$ cat config.mk
export PLATFORM = ihp-sg13g2
export DESIGN_NAME = instr_encoder
export DESIGN_NICKNAME = d
export VERILOG_FILES = /design/src/rtl/instr_encoder_pkg.sv /design/src/rtl/instr_encoder_pack.sv /design/src/rtl/instr_encoder.sv
export SDC_FILE = /design/constraint.sdc
export NUM_CORES = 1
export LEC_CHECK = 0
export BUFFER_PORTS_ARGS = -buffer_cell sg13g2_buf_1
export CAP_MARGIN = 20
export CORE_MARGIN = 25
export CORE_UTILIZATION = 57
export CTS_BUF_LIST = sg13g2_buf_2 sg13g2_buf_4 sg13g2_buf_8
export CTS_CLUSTER_DIAMETER = 80
export DETAILED_ROUTE_END_ITERATION = 10
export PLACE_DENSITY_LB_ADDON = 0.3
export SYNTH_ARGS = -nofsm -noshare
export SYNTH_HDL_FRONTEND = slang
export SYNTH_SLANG_ARGS = --single-unit
$ cat constraint.sdc
create_clock -name clk -period 1.9 [get_ports clk]
set_input_delay 0.19 -clock clk [delete_from_list [all_inputs] [get_ports clk]]
set_output_delay 0.19 -clock clk [all_outputs]
set_load 0.02 [all_outputs]
$ cat src/rtl/instr_encoder_pkg.sv
// Shared definitions for the LEGv8 instruction encoder.
// Holds the request mnemonic type, the opcode constants (the same values
// the ALU control decoder matches on funct) and the encoder FSM states.
package instr_encoder_pkg;

  typedef enum logic [2:0] {
    OP_ADD, OP_SUB, OP_AND, OP_ORR, OP_ADDI, OP_LDUR, OP_STUR, OP_CBZ
  } op_t;

  // 11-bit R/D-format opcodes
  localparam logic [10:0] OPC_ADD  = 11'b10001011000;
  localparam logic [10:0] OPC_SUB  = 11'b11001011000;
  localparam logic [10:0] OPC_AND  = 11'b10001010000;
  localparam logic [10:0] OPC_ORR  = 11'b10101010000;
  localparam logic [10:0] OPC_LDUR = 11'b11111000010;
  localparam logic [10:0] OPC_STUR = 11'b11111000000;
  // I- and CB-format opcodes are narrower
  localparam logic [9:0]  OPC_ADDI = 10'b1001000100;
  localparam logic [7:0]  OPC_CBZ  = 8'b10110100;

  typedef enum logic [1:0] {ST_EMPTY, ST_HOLD, ST_FULL} state_t;

endpackage

$ cat src/rtl/instr_encoder_pack.sv
// instr_pack: purely combinational LEGv8 field packer and immediate range
// check.
//   in : op, rd, rn, rm, imm (19-bit two's complement)
//   out: word (encoded instruction, unnamed bits zero), legal
module instr_pack
  import instr_encoder_pkg::*;
(
  input  op_t         op,
  input  logic [4:0]  rd,
  input  logic [4:0]  rn,
  input  logic [4:0]  rm,
  input  logic [18:0] imm,
  output logic [31:0] word,
  output logic        legal
);

  logic w_imm9_ok;

  // Signed 9-bit fit: every bit from the sign position up must match.
  assign w_imm9_ok = (&imm[18:8]) | ~(|imm[18:8]);

  always_comb begin
    word  = 32'h0;
    legal = 1'b1;
    case (op)
      OP_ADD:  word = {OPC_ADD, rm, 6'd0, rn, rd};
      OP_SUB:  word = {OPC_SUB, rm, 6'd0, rn, rd};
      OP_AND:  word = {OPC_AND, rm, 6'd0, rn, rd};
      OP_ORR:  word = {OPC_ORR, rm, 6'd0, rn, rd};
      OP_ADDI: begin
        word  = {OPC_ADDI, imm[11:0], rn, rd};
        legal = (imm[18:12] == 7'd0);
      end
      OP_LDUR: begin
        word  = {OPC_LDUR, imm[8:0], 2'b00, rn, rd};
        legal = w_imm9_ok;
      end
      OP_STUR: begin
        word  = {OPC_STUR, imm[8:0], 2'b00, rn, rd};
        legal = w_imm9_ok;
      end
      OP_CBZ:  word = {OPC_CBZ, imm, rd};
      default: begin
        word  = 32'h0;
        legal = 1'b1;
      end
    endcase
  end

endmodule

$ cat src/rtl/instr_encoder.sv
// instr_encoder: accepts LEGv8 assembly requests, encodes them and streams
// the words out with the instruction-memory address they belong at.
//   clk/reset(async, active low)/clear(sync)  : control
//   in_valid/in_ready/in_op/in_rd/in_rn/in_rm/in_imm : request channel
//   out_valid/out_ready/out_word/out_addr            : word channel
//   full : every address written; err : sticky illegal-immediate flag
module instr_encoder
  import instr_encoder_pkg::*;
#(
  parameter int ADDR_W = 6
) (
  input  logic              clk,
  input  logic              reset,
  input  logic              clear,
  input  logic              in_valid,
  output logic              in_ready,
  input  op_t               in_op,
  input  logic [4:0]        in_rd,
  input  logic [4:0]        in_rn,
  input  logic [4:0]        in_rm,
  input  logic [18:0]       in_imm,
  output logic              out_valid,
  input  logic              out_ready,
  output logic [31:0]       out_word,
  output logic [ADDR_W-1:0] out_addr,
  output logic              full,
  output logic              err
);

  localparam logic [ADDR_W-1:0] LAST_ADDR = '1;

  state_t              r_state, w_nxt_state;
  logic [ADDR_W-1:0]   r_addr,  w_nxt_addr;
  logic [31:0]         r_word;
  logic                r_err;

  logic [31:0]         w_word;
  logic                w_legal;
  logic                w_last, w_accept, w_load, w_err_set;

  instr_pack u_pack (
    .op    (in_op),
    .rd    (in_rd),
    .rn    (in_rn),
    .rm    (in_rm),
    .imm   (in_imm),
    .word  (w_word),
    .legal (w_legal)
  );

  assign w_last = (r_addr == LAST_ADDR);

  always_comb begin
    in_ready    = 1'b0;
    w_nxt_state = r_state;
    w_nxt_addr  = r_addr;
    case (r_state)
      ST_EMPTY: in_ready = 1'b1;
      // A word accepted while the last address drains would have nowhere
      // to go, so hold off the request side for that one cycle.
      ST_HOLD:  in_ready = out_ready & ~w_last;
      default:  in_ready = 1'b0;
    endcase

    w_accept  = in_valid & in_ready;
    w_load    = w_accept & w_legal;
    w_err_set = w_accept & ~w_legal;

    case (r_state)
      ST_EMPTY: if (w_load) w_nxt_state = ST_HOLD;
      ST_HOLD: begin
        if (out_ready) begin
          if (w_last) begin
            w_nxt_state = ST_FULL;  // no wrap: stop at the top address
          end else begin
            w_nxt_addr  = r_addr + 1'b1;
            w_nxt_state = w_load ? ST_HOLD : ST_EMPTY;
          end
        end
      end
      default: w_nxt_state = r_state;
    endcase
  end

  always_ff @(posedge clk or negedge reset) begin
    if (!reset) begin
      r_state <= ST_EMPTY;
      r_addr  <= '0;
      r_word  <= 32'h0;
      r_err   <= 1'b0;
    end else if (clear) begin
      // Clear wins over any handshake in the same cycle.
      r_state <= ST_EMPTY;
      r_addr  <= '0;
      r_err   <= 1'b0;
    end else begin
      r_state <= w_nxt_state;
      r_addr  <= w_nxt_addr;
      if (w_load)    r_word <= w_word;
      if (w_err_set) r_err  <= 1'b1;
    end
  end

  assign out_valid = (r_state == ST_HOLD);
  assign full      = (r_state == ST_FULL);
  assign out_word  = r_word;
  assign out_addr  = r_addr;
  assign err       = r_err;

endmodule

==> impl_results.md, run 1 <==
- Peak supply drop: between 4 and 5 mV
- Worst slew pin tran: 473 ps
- GRT Util Overall: 7.27%
- Initial core utilization: 60.0%
- H-tree levels: 3
- DR vias: ~2,100
- Setup repair bufs after CTS: 0
- Pre-antenna DRT Iters: 4
- Gate Count Post-Synth: 255
- Netlist cell types: 32
- DR iter-0 viols: slightly below 200
- Gp weighted congestion: 0.554
- Syn Nets: approximately 300
- Synth Warn #: 1
- Crit path launch type: flip-flop
- Metal3 WL: around 4.0 mm
- Rows: 22
- Hold Fails Final Rpt: 0
- Register bit count reported by yosys: approximately 40
- Largest stage delay, worst path: approximately 300 ps
- Hold Slack: ~150 ps
- Inst Count DP: between 300 and 400
- IO Pins: 84
- Die Ht: roughly 140 µm
- Critical Path Sink Type: flip-flop
- P&R area growth vs syn: 18.4%
- CP required: ~2000 ps
- Post-synth top flop: dfrbpq_1
- Fin crit share: about three quarters
- Final Max Slew Viols: 0
- Syn avg cell area: 16.8 µm²
- Syn Std Cell Area: 0.00428 mm²
- Pleak: 143 nW
- Post-synthesis sequential area ratio: a little under half
- Share of layout cells above drive strength 1: about 3.6%
- Maxcap violations: 0
- Well Taps: 0
- Die Area: about 0.019 mm²
- Max-fanout violation count: 0
- Kind of path behind the tightest hold check: in2reg
- Crit-path cells: and4_1 > nand3_1 > nand4_1 > a21oi_2 > buf_1 > mux2_1
- Die W: roughly 140 µm
- IO Port Bufs: 83
- CTS tree: done
- Wire per inst: approximately 26 µm
- Final setup violation count: 0
- RSZ-0062 raised after global routing: no
- Crit path arrival time: roughly 1500 ps
- Clock Latency Late Sink: approximately 230 ps
- Largest net degree at the start of global routing: 9
- Yosys top cell area share: 46.9%
- Detailed Place HPWL: ~7.9 mm
- Worst path slowest cell: nand4_1
- Crit-path max FO: 6
- Post-DRT Antenna Nets: 0
- Post-route insts no fill: between 300 and 400
- PD cells: ~440 mW/mm²
- Wire length on Metal4: 202 µm
- Fmax: between 600 and 700 MHz
- Highest metal used: Metal4
- Final min period: 1430 ps
- Clock tree root buffer cell: buf_4
- Final Skew: slightly below 10 ps
- Residual DRC: 0
- Post-CTS Resized: 0
- Slew headroom: between 80% and 90%
- Clk pin slew, worst setup/hold paths: approximately 40 ps
- Metal2 wire length: around 5.2 mm
- Vias/cell: roughly 5.8
- Clock sink total: ~40
- Cts hold-fix bufs: 0
- First-pass GRT wire length: about 15 mm
- Max clock buf depth: 2
- WS Path Type: reg2reg
- Core ar.: between 0.007 and 0.008 mm²
- CTS Buf Count: 9
- Status: finished, final reports clean
- N_diodes: 0
- Post-synthesis cell type with the largest combined area: dfrbpq_1
- Initial antenna violation count: 0
- Number of global-route vias before repair: approximately 2,200
- Final nets: 401
- Top cells by area, synth: dfrbpq_1, mux2_1, o21ai_1, a21oi_1, nor2_1
- TNS Setup: 0 ps
- Final wirelength: about 9.4 mm
- Grt ovf: 0
==> final timing paths <==
kind / start / end / slack (ps) / cells after the start
worst min register to register: out_word[28] / out_word[28] / 300 / 2
worst max-delay path: out_addr[2] / out_word[2] / 470 / 6
worst max register to register: out_addr[2] / out_word[2] / 470 / 6
min in group asynchronous: reset / out_word[5] / 250 / 1
worst min-delay path: in_rd[3] / out_word[3] / 150 / 2
max in group asynchronous: reset / out_word[10] / 1130 / 3
==> worst max-delay path, delay by kind of cell (launching register included) <==
kind / cells / cell delay, ps
compound gates: 1 / 230
buf+inv: 1 / 200
flops: 1 / 210
mux: 1 / 200
simple gates: 3 / 480
==> state kept, by name, summed over array words and instances (netlist names) <==
register	flops
out_word	32
out_addr	6
r_state	2
err	1
==> cell families (layout without fill, tap and decap cells) <==
kind of cell	Yosys count	in the layout	share of synthesized area [%]
compound gates	53	53	12.1
xor+xnor	3	3	1.02
buf+inv	27	136	5.59
flops	41	41	46.9
mux	29	29	12.3
simple gates	102	102	22.1
==> placed cells by master, fill, tap and decap left out, types with 10 or more instances in the layout <==
cell type  instances
nand2b_1          12
dfrbpq_1          41
buf_1            112
and2_1            12
inv_1             14
nand2_1           10
nor2_1            20
a21oi_1           18
a22oi_1           11
mux2_1            29
o21ai_1           20
==> cell type report <==
| cell class | instances | area, µm² |
|---|---|---|
| fillers | 403 | 2070 |
| multi-input cells | 187 | 2040 |
| clock inverters | 7 | 38.1 |
| inverters | 7 | 38.1 |
| repair buffers | 113 | 822 |
| clock buffers | 9 | 131 |
| flip-flops and latches | 41 | 2010 |
==> stage by stage <==
stage	setup slack, ps	area [µm²]	util [%]	power, mW
finish	471	5070	71.0	2.24
global route	358	5070	71.0	2.35
CTS	458	5070	71.0	2.26
detailed placement	262	4900	68.6	1.88
global placement	336	4900	68.6	1.86
floorplan	726	4280	-	1.69
==> synthesized netlist by cell type (all sizes together), types with 2 or more instances <==
| cell type | instances |
|---|---|
| a221oi | 2 |
| mux2 | 29 |
| nor2b | 9 |
| a21oi | 19 |
| nand3b | 3 |
| nor3 | 7 |
| and2 | 12 |
| inv | 7 |
| nand2 | 10 |
| dfrbpq | 41 |
| o21ai | 20 |
| nand4 | 6 |
| nand2b | 12 |
| nand3 | 7 |
| xor2 | 2 |
| buf | 20 |
| and4 | 3 |
| nor4 | 3 |
| or4 | 2 |
| nor2 | 21 |
| a22oi | 11 |
| or2 | 5 |
==> per-layer routing <==
| layer | up-vias | global-route usage (%) |
|---|---|---|
| Metal5 | - | 0 |
| Metal3 | 36 | 11.0 |
| Metal1 | 1142 | - |
| Metal4 | 0 | 0 |
| Metal2 | 921 | 19.0 |
==> where the power goes <==
part | internal, mW | total [mW] | switching [mW]
registers | 1.36 | 1.42 | 0.0602
logic | 0.183 | 0.441 | 0.258
clock network | 0.185 | 0.380 | 0.195
Note: power is estimated with default switching activity, not from simulation.
==> run 2: changes to the inputs <==
- CORE_UTILIZATION: 57 -> 53
- clock period: 1.9 -> 1.4 ns (I/O delays scaled with it)
==> run 2 against run 1 <==
Final cell count increased by 1.9%; power increased by 36%; sequential power increased by 35%; combinational power increased by 37%; worst setup slack got worse by 370 ps; clock power increased by 39%; critical path depth unchanged; critical endpoint is now out_word[18]; largest power group unchanged; non-clock buffer count increased by 7; largest cell class unchanged; wire length decreased by 0.83%.
==> impl_results.md, run 2 (synthesized netlist as in run 1, its figures left out) <==
- Status: finished, final reports clean
- Die Area: 0.0196 mm² (+4.8%)
- Worst slew pin tran: 307 ps (-165 ps)
- Hold path depth: 2 (unchanged)
- Hold path startpoint: clear
- Cts hold-fix bufs: 0 (unchanged)
- PD cells: 594 mW/mm² (+35%)
- Initial core utilization: 55.2% (-4.8 points)
- Crit-path cells: and4_1 > nand3_1 > nand4_1 > a21oi_2 > buf_2 > mux2_1
- R2r setup slk: 100 ps (-370 ps)
- DR vias: 2,144 (+2.1%)
- Fmax: 770 MHz (+10%)
- IO Port Bufs: 83 (unchanged)
- Kind of path behind the tightest hold check: in2reg
- Clock Latency Late Sink: 230 ps (about the same)
- Max clock buf depth: 2 (unchanged)
- Utilization of the core after routing: 66.1% (-4.9 points)
- Maxcap violations: 0 (unchanged)
- Rows: 23 (+4.5%)
- Max-fanout violation count: 0 (unchanged)
- TNS Setup: 0 ps (unchanged)
- Number of flip-flops in the largest register: 32 (unchanged)
- Fill count: 409 (+1.5%)
- Commonest non-fill, non-tap cell in the layout: buf_1
- Number of global-route vias before repair: 2,229 (-0.80%)
- Die W: 140 µm (+2.4%)
- Worst path slowest cell: dfrbpq_1
- Most frequent cells in the layout: buf_1, dfrbpq_1, mux2_1
- Hold Fails Final Rpt: 0 (unchanged)
- Area of the multi-input gates: 0.00204 mm² (unchanged)
- CTS Buf Count: 9 (unchanged)
- R2r startpoint: out_addr[0]
- N_diodes: 0 (unchanged)
- Pre-antenna DRT Iters: 4 (unchanged)
- CTS tree: done
- Crit path launch type: flip-flop
- Setup repair bufs after CTS: 0 (unchanged)
- CP required: 1510 ps (-490 ps)
- Slew headroom: 87.7% (+6.6 points)
- Final wirelength: 9.36 mm (-0.83%)
- IO Pins: 84 (unchanged)
- DR iter-0 viols: 225 (+15%)
- Reg area: 0.00201 mm² (unchanged)
- Min-Delay Endpoint: r_state[1]
- Crit-path max FO: 8 (+2)
- Crit path arrival time: 1410 ps (-120 ps)
- Initial antenna violation count: 0 (unchanged)
- Pleak: 188 nW (+32%)
- Fin crit share: 92.8% (+18 points)
- RSZ-0062 raised after global routing: no
- CP delay by family, top: simple AND/OR/NAND/NOR gates
- WS Path Type: reg2reg
- Post-CTS Resized: 0 (unchanged)
- R2R cell count: 6 (unchanged)
- Critical Path Sink Type: flip-flop
- Final Skew: 7.39 ps (-2.46 ps)
- Wire per inst: 25.2 µm (-2.7%)
- Metal2 wire length: 4.90 mm (-6.1%)
- Residual DRC: 0 (unchanged)
- P&R area growth vs syn: 19.7%
- First-pass GRT wire length: 14.6 mm (-1.2%)
- Vias/cell: 5.78 (+0.22%)
- Largest stage delay, worst path: 210 ps (-90 ps)
- Wire length on Metal4: 259 µm (+28%)
- GRT Util Overall: 6.76% (-0.51 points)
- Clk pin slew, worst setup/hold paths: 50 ps (about the same)
- Grt ovf: 0 (unchanged)
- Well Taps: 0 (unchanged)
- H-tree levels: 3 (unchanged)
- FF-to-FF End: out_word[18]
- Gp weighted congestion: 0.582 (+5.1%)
- CP bufs+invs: 1 (unchanged)
- Core ar.: 0.00776 mm² (+8.6%)
- Detailed Place HPWL: 7.74 mm (-1.7%)
- Largest net degree at the start of global routing: 9 (unchanged)
- Final setup violation count: 0 (unchanged)
- Post-DRT Antenna Nets: 0 (unchanged)
- Share of layout cells above drive strength 1: 4.04% (+0.47 points)
- Final min period: 1300 ps (-130 ps)
- Final nets: 408 (+1.7%)
- Die Ht: 140 µm (+2.4%)
- Clock tree root buffer cell: buf_4
- Peak supply drop: 3.93 mV (-9.8%)
- Final Max Slew Viols: 0 (unchanged)
- Clock sink total: 41 (unchanged)
- Metal3 WL: 4.18 mm (+4.2%)
==> run 2: cell count changes in the layout (fill, tap and decap cells not counted), sizes merged <==
cell / before / now
buf: 122 / 129
==> run 2: where the power goes <==
group          switching (mW)  internal [mW]
registers              0.0747           1.84
logic                   0.351          0.251
clock network           0.277          0.251
==> run 2: cell type report <==
| cell class | instances | share of cell area [%] |
|---|---|---|
| Clock buffer | 9 | 2.55 |
| Clock inverter | 7 | 0.743 |
| Inverter | 7 | 0.743 |
| Multi-Input combinational cell | 187 | 39.7 |
| Sequential cell | 41 | 39.2 |
| Timing Repair Buffer | 120 | 17.1 |
==> run 2: routing by layer <==
layer	up-vias	global-route usage, %	part of all wire [%]
Metal2	937	16.7	52
Metal3	44	10.7	45
Metal1	1159	-	-
Metal5	-	0	0.16
Metal4	4	0.378	2.8
==> run 2: worst max path at each step <==
stage	startpoint	endpoint	slack (ps)	cells after the start
floorplan	r_state[0]	out_addr[4]	240	5
global placement	in_imm[13]	out_word[20]	100	7
detailed placement	in_imm[13]	out_word[19]	50	7
CTS	out_addr[0]	out_word[26]	70	6
global route	out_addr[0]	out_word[11]	8	7
finish	out_addr[0]	out_word[18]	100	6
==> run 2: metrics by stage <==
step / instance area (µm²) / power [mW] / instances / hold slack (ps) / setup WS [ps]
CTS: 5130 / 3.08 / 371 / 51.9 / 67.4
floorplan: 4280 / 2.30 / 255 / 237 / 240
finish: 5130 / 3.04 / 371 / 64.9 / 100
detailed placement: 4960 / 2.55 / 355 / 283 / 51.2
global route: 5130 / 3.19 / 371 / 57.4 / 8.09
global placement: 4960 / 2.54 / 355 / 283 / 105
==> run 3: changes to the inputs <==
- CORE_ASPECT_RATIO: not set -> 1.4
==> run 3 against run 2 <==
Worst hold slack improved by 40 ps; sequential power barely moved; worst setup slack improved by 42 ps; sequential share of layout area fell by 0.56 points; wire length fell by 0.31%; die area rose by 0.65%; core utilization rose by 1.6 points; power rose by 0.19%; highest routed layer is now Metal4.
==> impl_results.md, run 3 (synthesized netlist as in run 1, its figures left out) <==
- CTS Buf Count: 9 (unchanged)
- Metal2 wire length: 5.17 mm (+5.4%)
- Total power: 3.05 mW (+0.19%)
- WS Path Type: reg2reg
- CTS tree: done
- Worst slew pin tran: 285 ps (-22.0 ps)
- Number of flip-flops in the largest register: 32 (unchanged)
- Final Max Slew Viols: 0 (unchanged)
- Die W: 126 µm (-10%)
- Highest metal used: Metal4
- Final min period: 1260 ps (-42.2 ps)
- Kind of path behind the tightest hold check: in2reg
- Hold Slack: 105 ps (+39.6 ps)
- Max clock buf depth: 2 (unchanged)
- IO Port Bufs: 83 (unchanged)
- Gp weighted congestion: 0.534 (-8.2%)
- TNS Setup: 0 ps (unchanged)
- Detailed Place HPWL: 7.92 mm (+2.3%)
- Fill count: 392 (-4.2%)
- R2R cell count: 7 (+1)
- Clock sink total: 41 (unchanged)
- Cts hold-fix bufs: 0 (unchanged)
- P&R area growth vs syn: 21.4%
- DR iter-0 viols: 144 (-36%)
- CP delay by family, top: simple AND/OR/NAND/NOR gates
- Clock Latency Late Sink: 220 ps (about the same)
- Final setup violation count: 0 (unchanged)
- Most frequent cells in the layout: buf_1, dfrbpq_1, mux2_1
- Final Skew: 4.74 ps (-2.65 ps)
- Clk pin slew, worst setup/hold paths: 40 ps (about the same)
- Clock tree root buffer cell: buf_4
- Max-fanout violation count: 0 (unchanged)
- Grt ovf: 0 (unchanged)
- Status: finished, final reports clean
- N_diodes: 0 (unchanged)
- IO Pins: 84 (unchanged)
- R2r setup slk: 140 ps (+40 ps)
- Fin crit share: 89.8% (-3.0 points)
- Rows: 27 (+17%)
- Min-Delay Endpoint: out_word[3]
- Initial antenna violation count: 0 (unchanged)
- Inst Count DP: 353 (-0.56%)
- Post-route insts no fill: 370 (-0.27%)
- H-tree levels: 3 (unchanged)
- Peak supply drop: 2.93 mV (-25%)
- Metal3 WL: 4.00 mm (-4.3%)
- Well Taps: 0 (unchanged)
- RSZ-0062 raised after global routing: no
- Final wirelength: 9.33 mm (-0.31%)
- Post-DRT Antenna Nets: 0 (unchanged)
- Vias/cell: 5.76 (-0.24%)
- Hold path startpoint: in_rd[3]
- PD cells: 586 mW/mm² (-1.2%)
- CP bufs+invs: 2 (+1)
- Crit-path max FO: 8 (unchanged)
- Pleak: 182 nW (-3.3%)
- First-pass GRT wire length: 14.2 mm (-2.6%)
- Crit-path cells: and4_1 > nand3_1 > nand4_1 > buf_1 > a21oi_2 > buf_8 > mux2_1
- DR vias: 2,133 (-0.51%)
- Initial core utilization: 55.7% (+0.51 points)
- R2r startpoint: out_addr[0]
- Die Ht: 156 µm (+12%)
- Critical Path Sink Type: flip-flop
- Fmax: 795 MHz (+3.4%)
- Commonest non-fill, non-tap cell in the layout: buf_1
- Largest net degree at the start of global routing: 9 (unchanged)
- Slew headroom: 88.6% (+0.88 points)
- Number of global-route vias before repair: 2,154 (-3.4%)
- Crit path arrival time: 1360 ps (-50 ps)
- Wire per inst: 25.2 µm (about the same)
- Worst path slowest cell: dfrbpq_1
- Crit path launch type: flip-flop
- Final nets: 407 (-0.25%)
- Core ar.: 0.00769 mm² (-0.91%)
- Maxcap violations: 0 (unchanged)
- Utilization of the core after routing: 67.6% (+1.6 points)
- Residual DRC: 0 (unchanged)
- Hold path depth: 2 (unchanged)
- Largest stage delay, worst path: 220 ps (about the same)
- Share of layout cells above drive strength 1: 5.41% (+1.4 points)
- Hold Fails Final Rpt: 0 (unchanged)
- Die Area: 0.0197 mm² (+0.65%)
- FF-to-FF End: out_word[6]
- Wire length on Metal4: 161 µm (-38%)
- GRT Util Overall: 6.66% (-0.10 points)
- CP required: 1500 ps (about the same)
- Pre-antenna DRT Iters: 4 (unchanged)
-- run 3: worst max path at each step --
stage	cells past startpoint	slack, ps	to	start
after floorplan	5	240	out_addr[4]	r_state[0]
final	7	140	out_word[6]	out_addr[0]
after global routing	7	7	out_word[10]	out_addr[0]
after CTS	7	70	out_word[22]	out_addr[0]
after global placement	8	110	out_word[12]	in_imm[13]
after detailed placement	7	80	out_word[6]	in_imm[13]
-- run 3: through the flow --
| stage | area [µm²] | worst slack [ps] |
|---|---|---|
| final | 5200 | 143 |
| after global routing | 5200 | 6.71 |
| after CTS | 5190 | 70.9 |
| after detailed placement | 5020 | 81.7 |
| after global placement | 5020 | 107 |
| after floorplan | 4280 | 240 |
-- run 3: timing repair --
action	CTS	global route
gates resized for setup	0	1
setup buffers	0	1
setup endpoints to repair	0	16
-- run 3: routing by layer --
metal | up-vias | track usage, %
Metal5 | - | 0
Metal3 | 36 | 9.72
Metal2 | 937 | 17.8
Metal1 | 1160 | -
Metal4 | 0 | 0.143
-- run 3: layout make-up --
| type | count | area (µm²) | area share [%] |
|---|---|---|---|
| clock buffer | 9 | 131 | 2.51 |
| clock inverter | 7 | 38.1 | 0.732 |
| inverter | 7 | 38.1 | 0.732 |
| multi-input combinational | 187 | 2040 | 39.1 |
| sequential | 41 | 2010 | 38.6 |
| timing repair buffer | 119 | 951 | 18.3 |
-- run 3: where the power goes --
group | internal (mW) | switching (mW)
clock | 0.251 | 0.263
sequential | 1.84 | 0.0787
combinational | 0.262 | 0.356
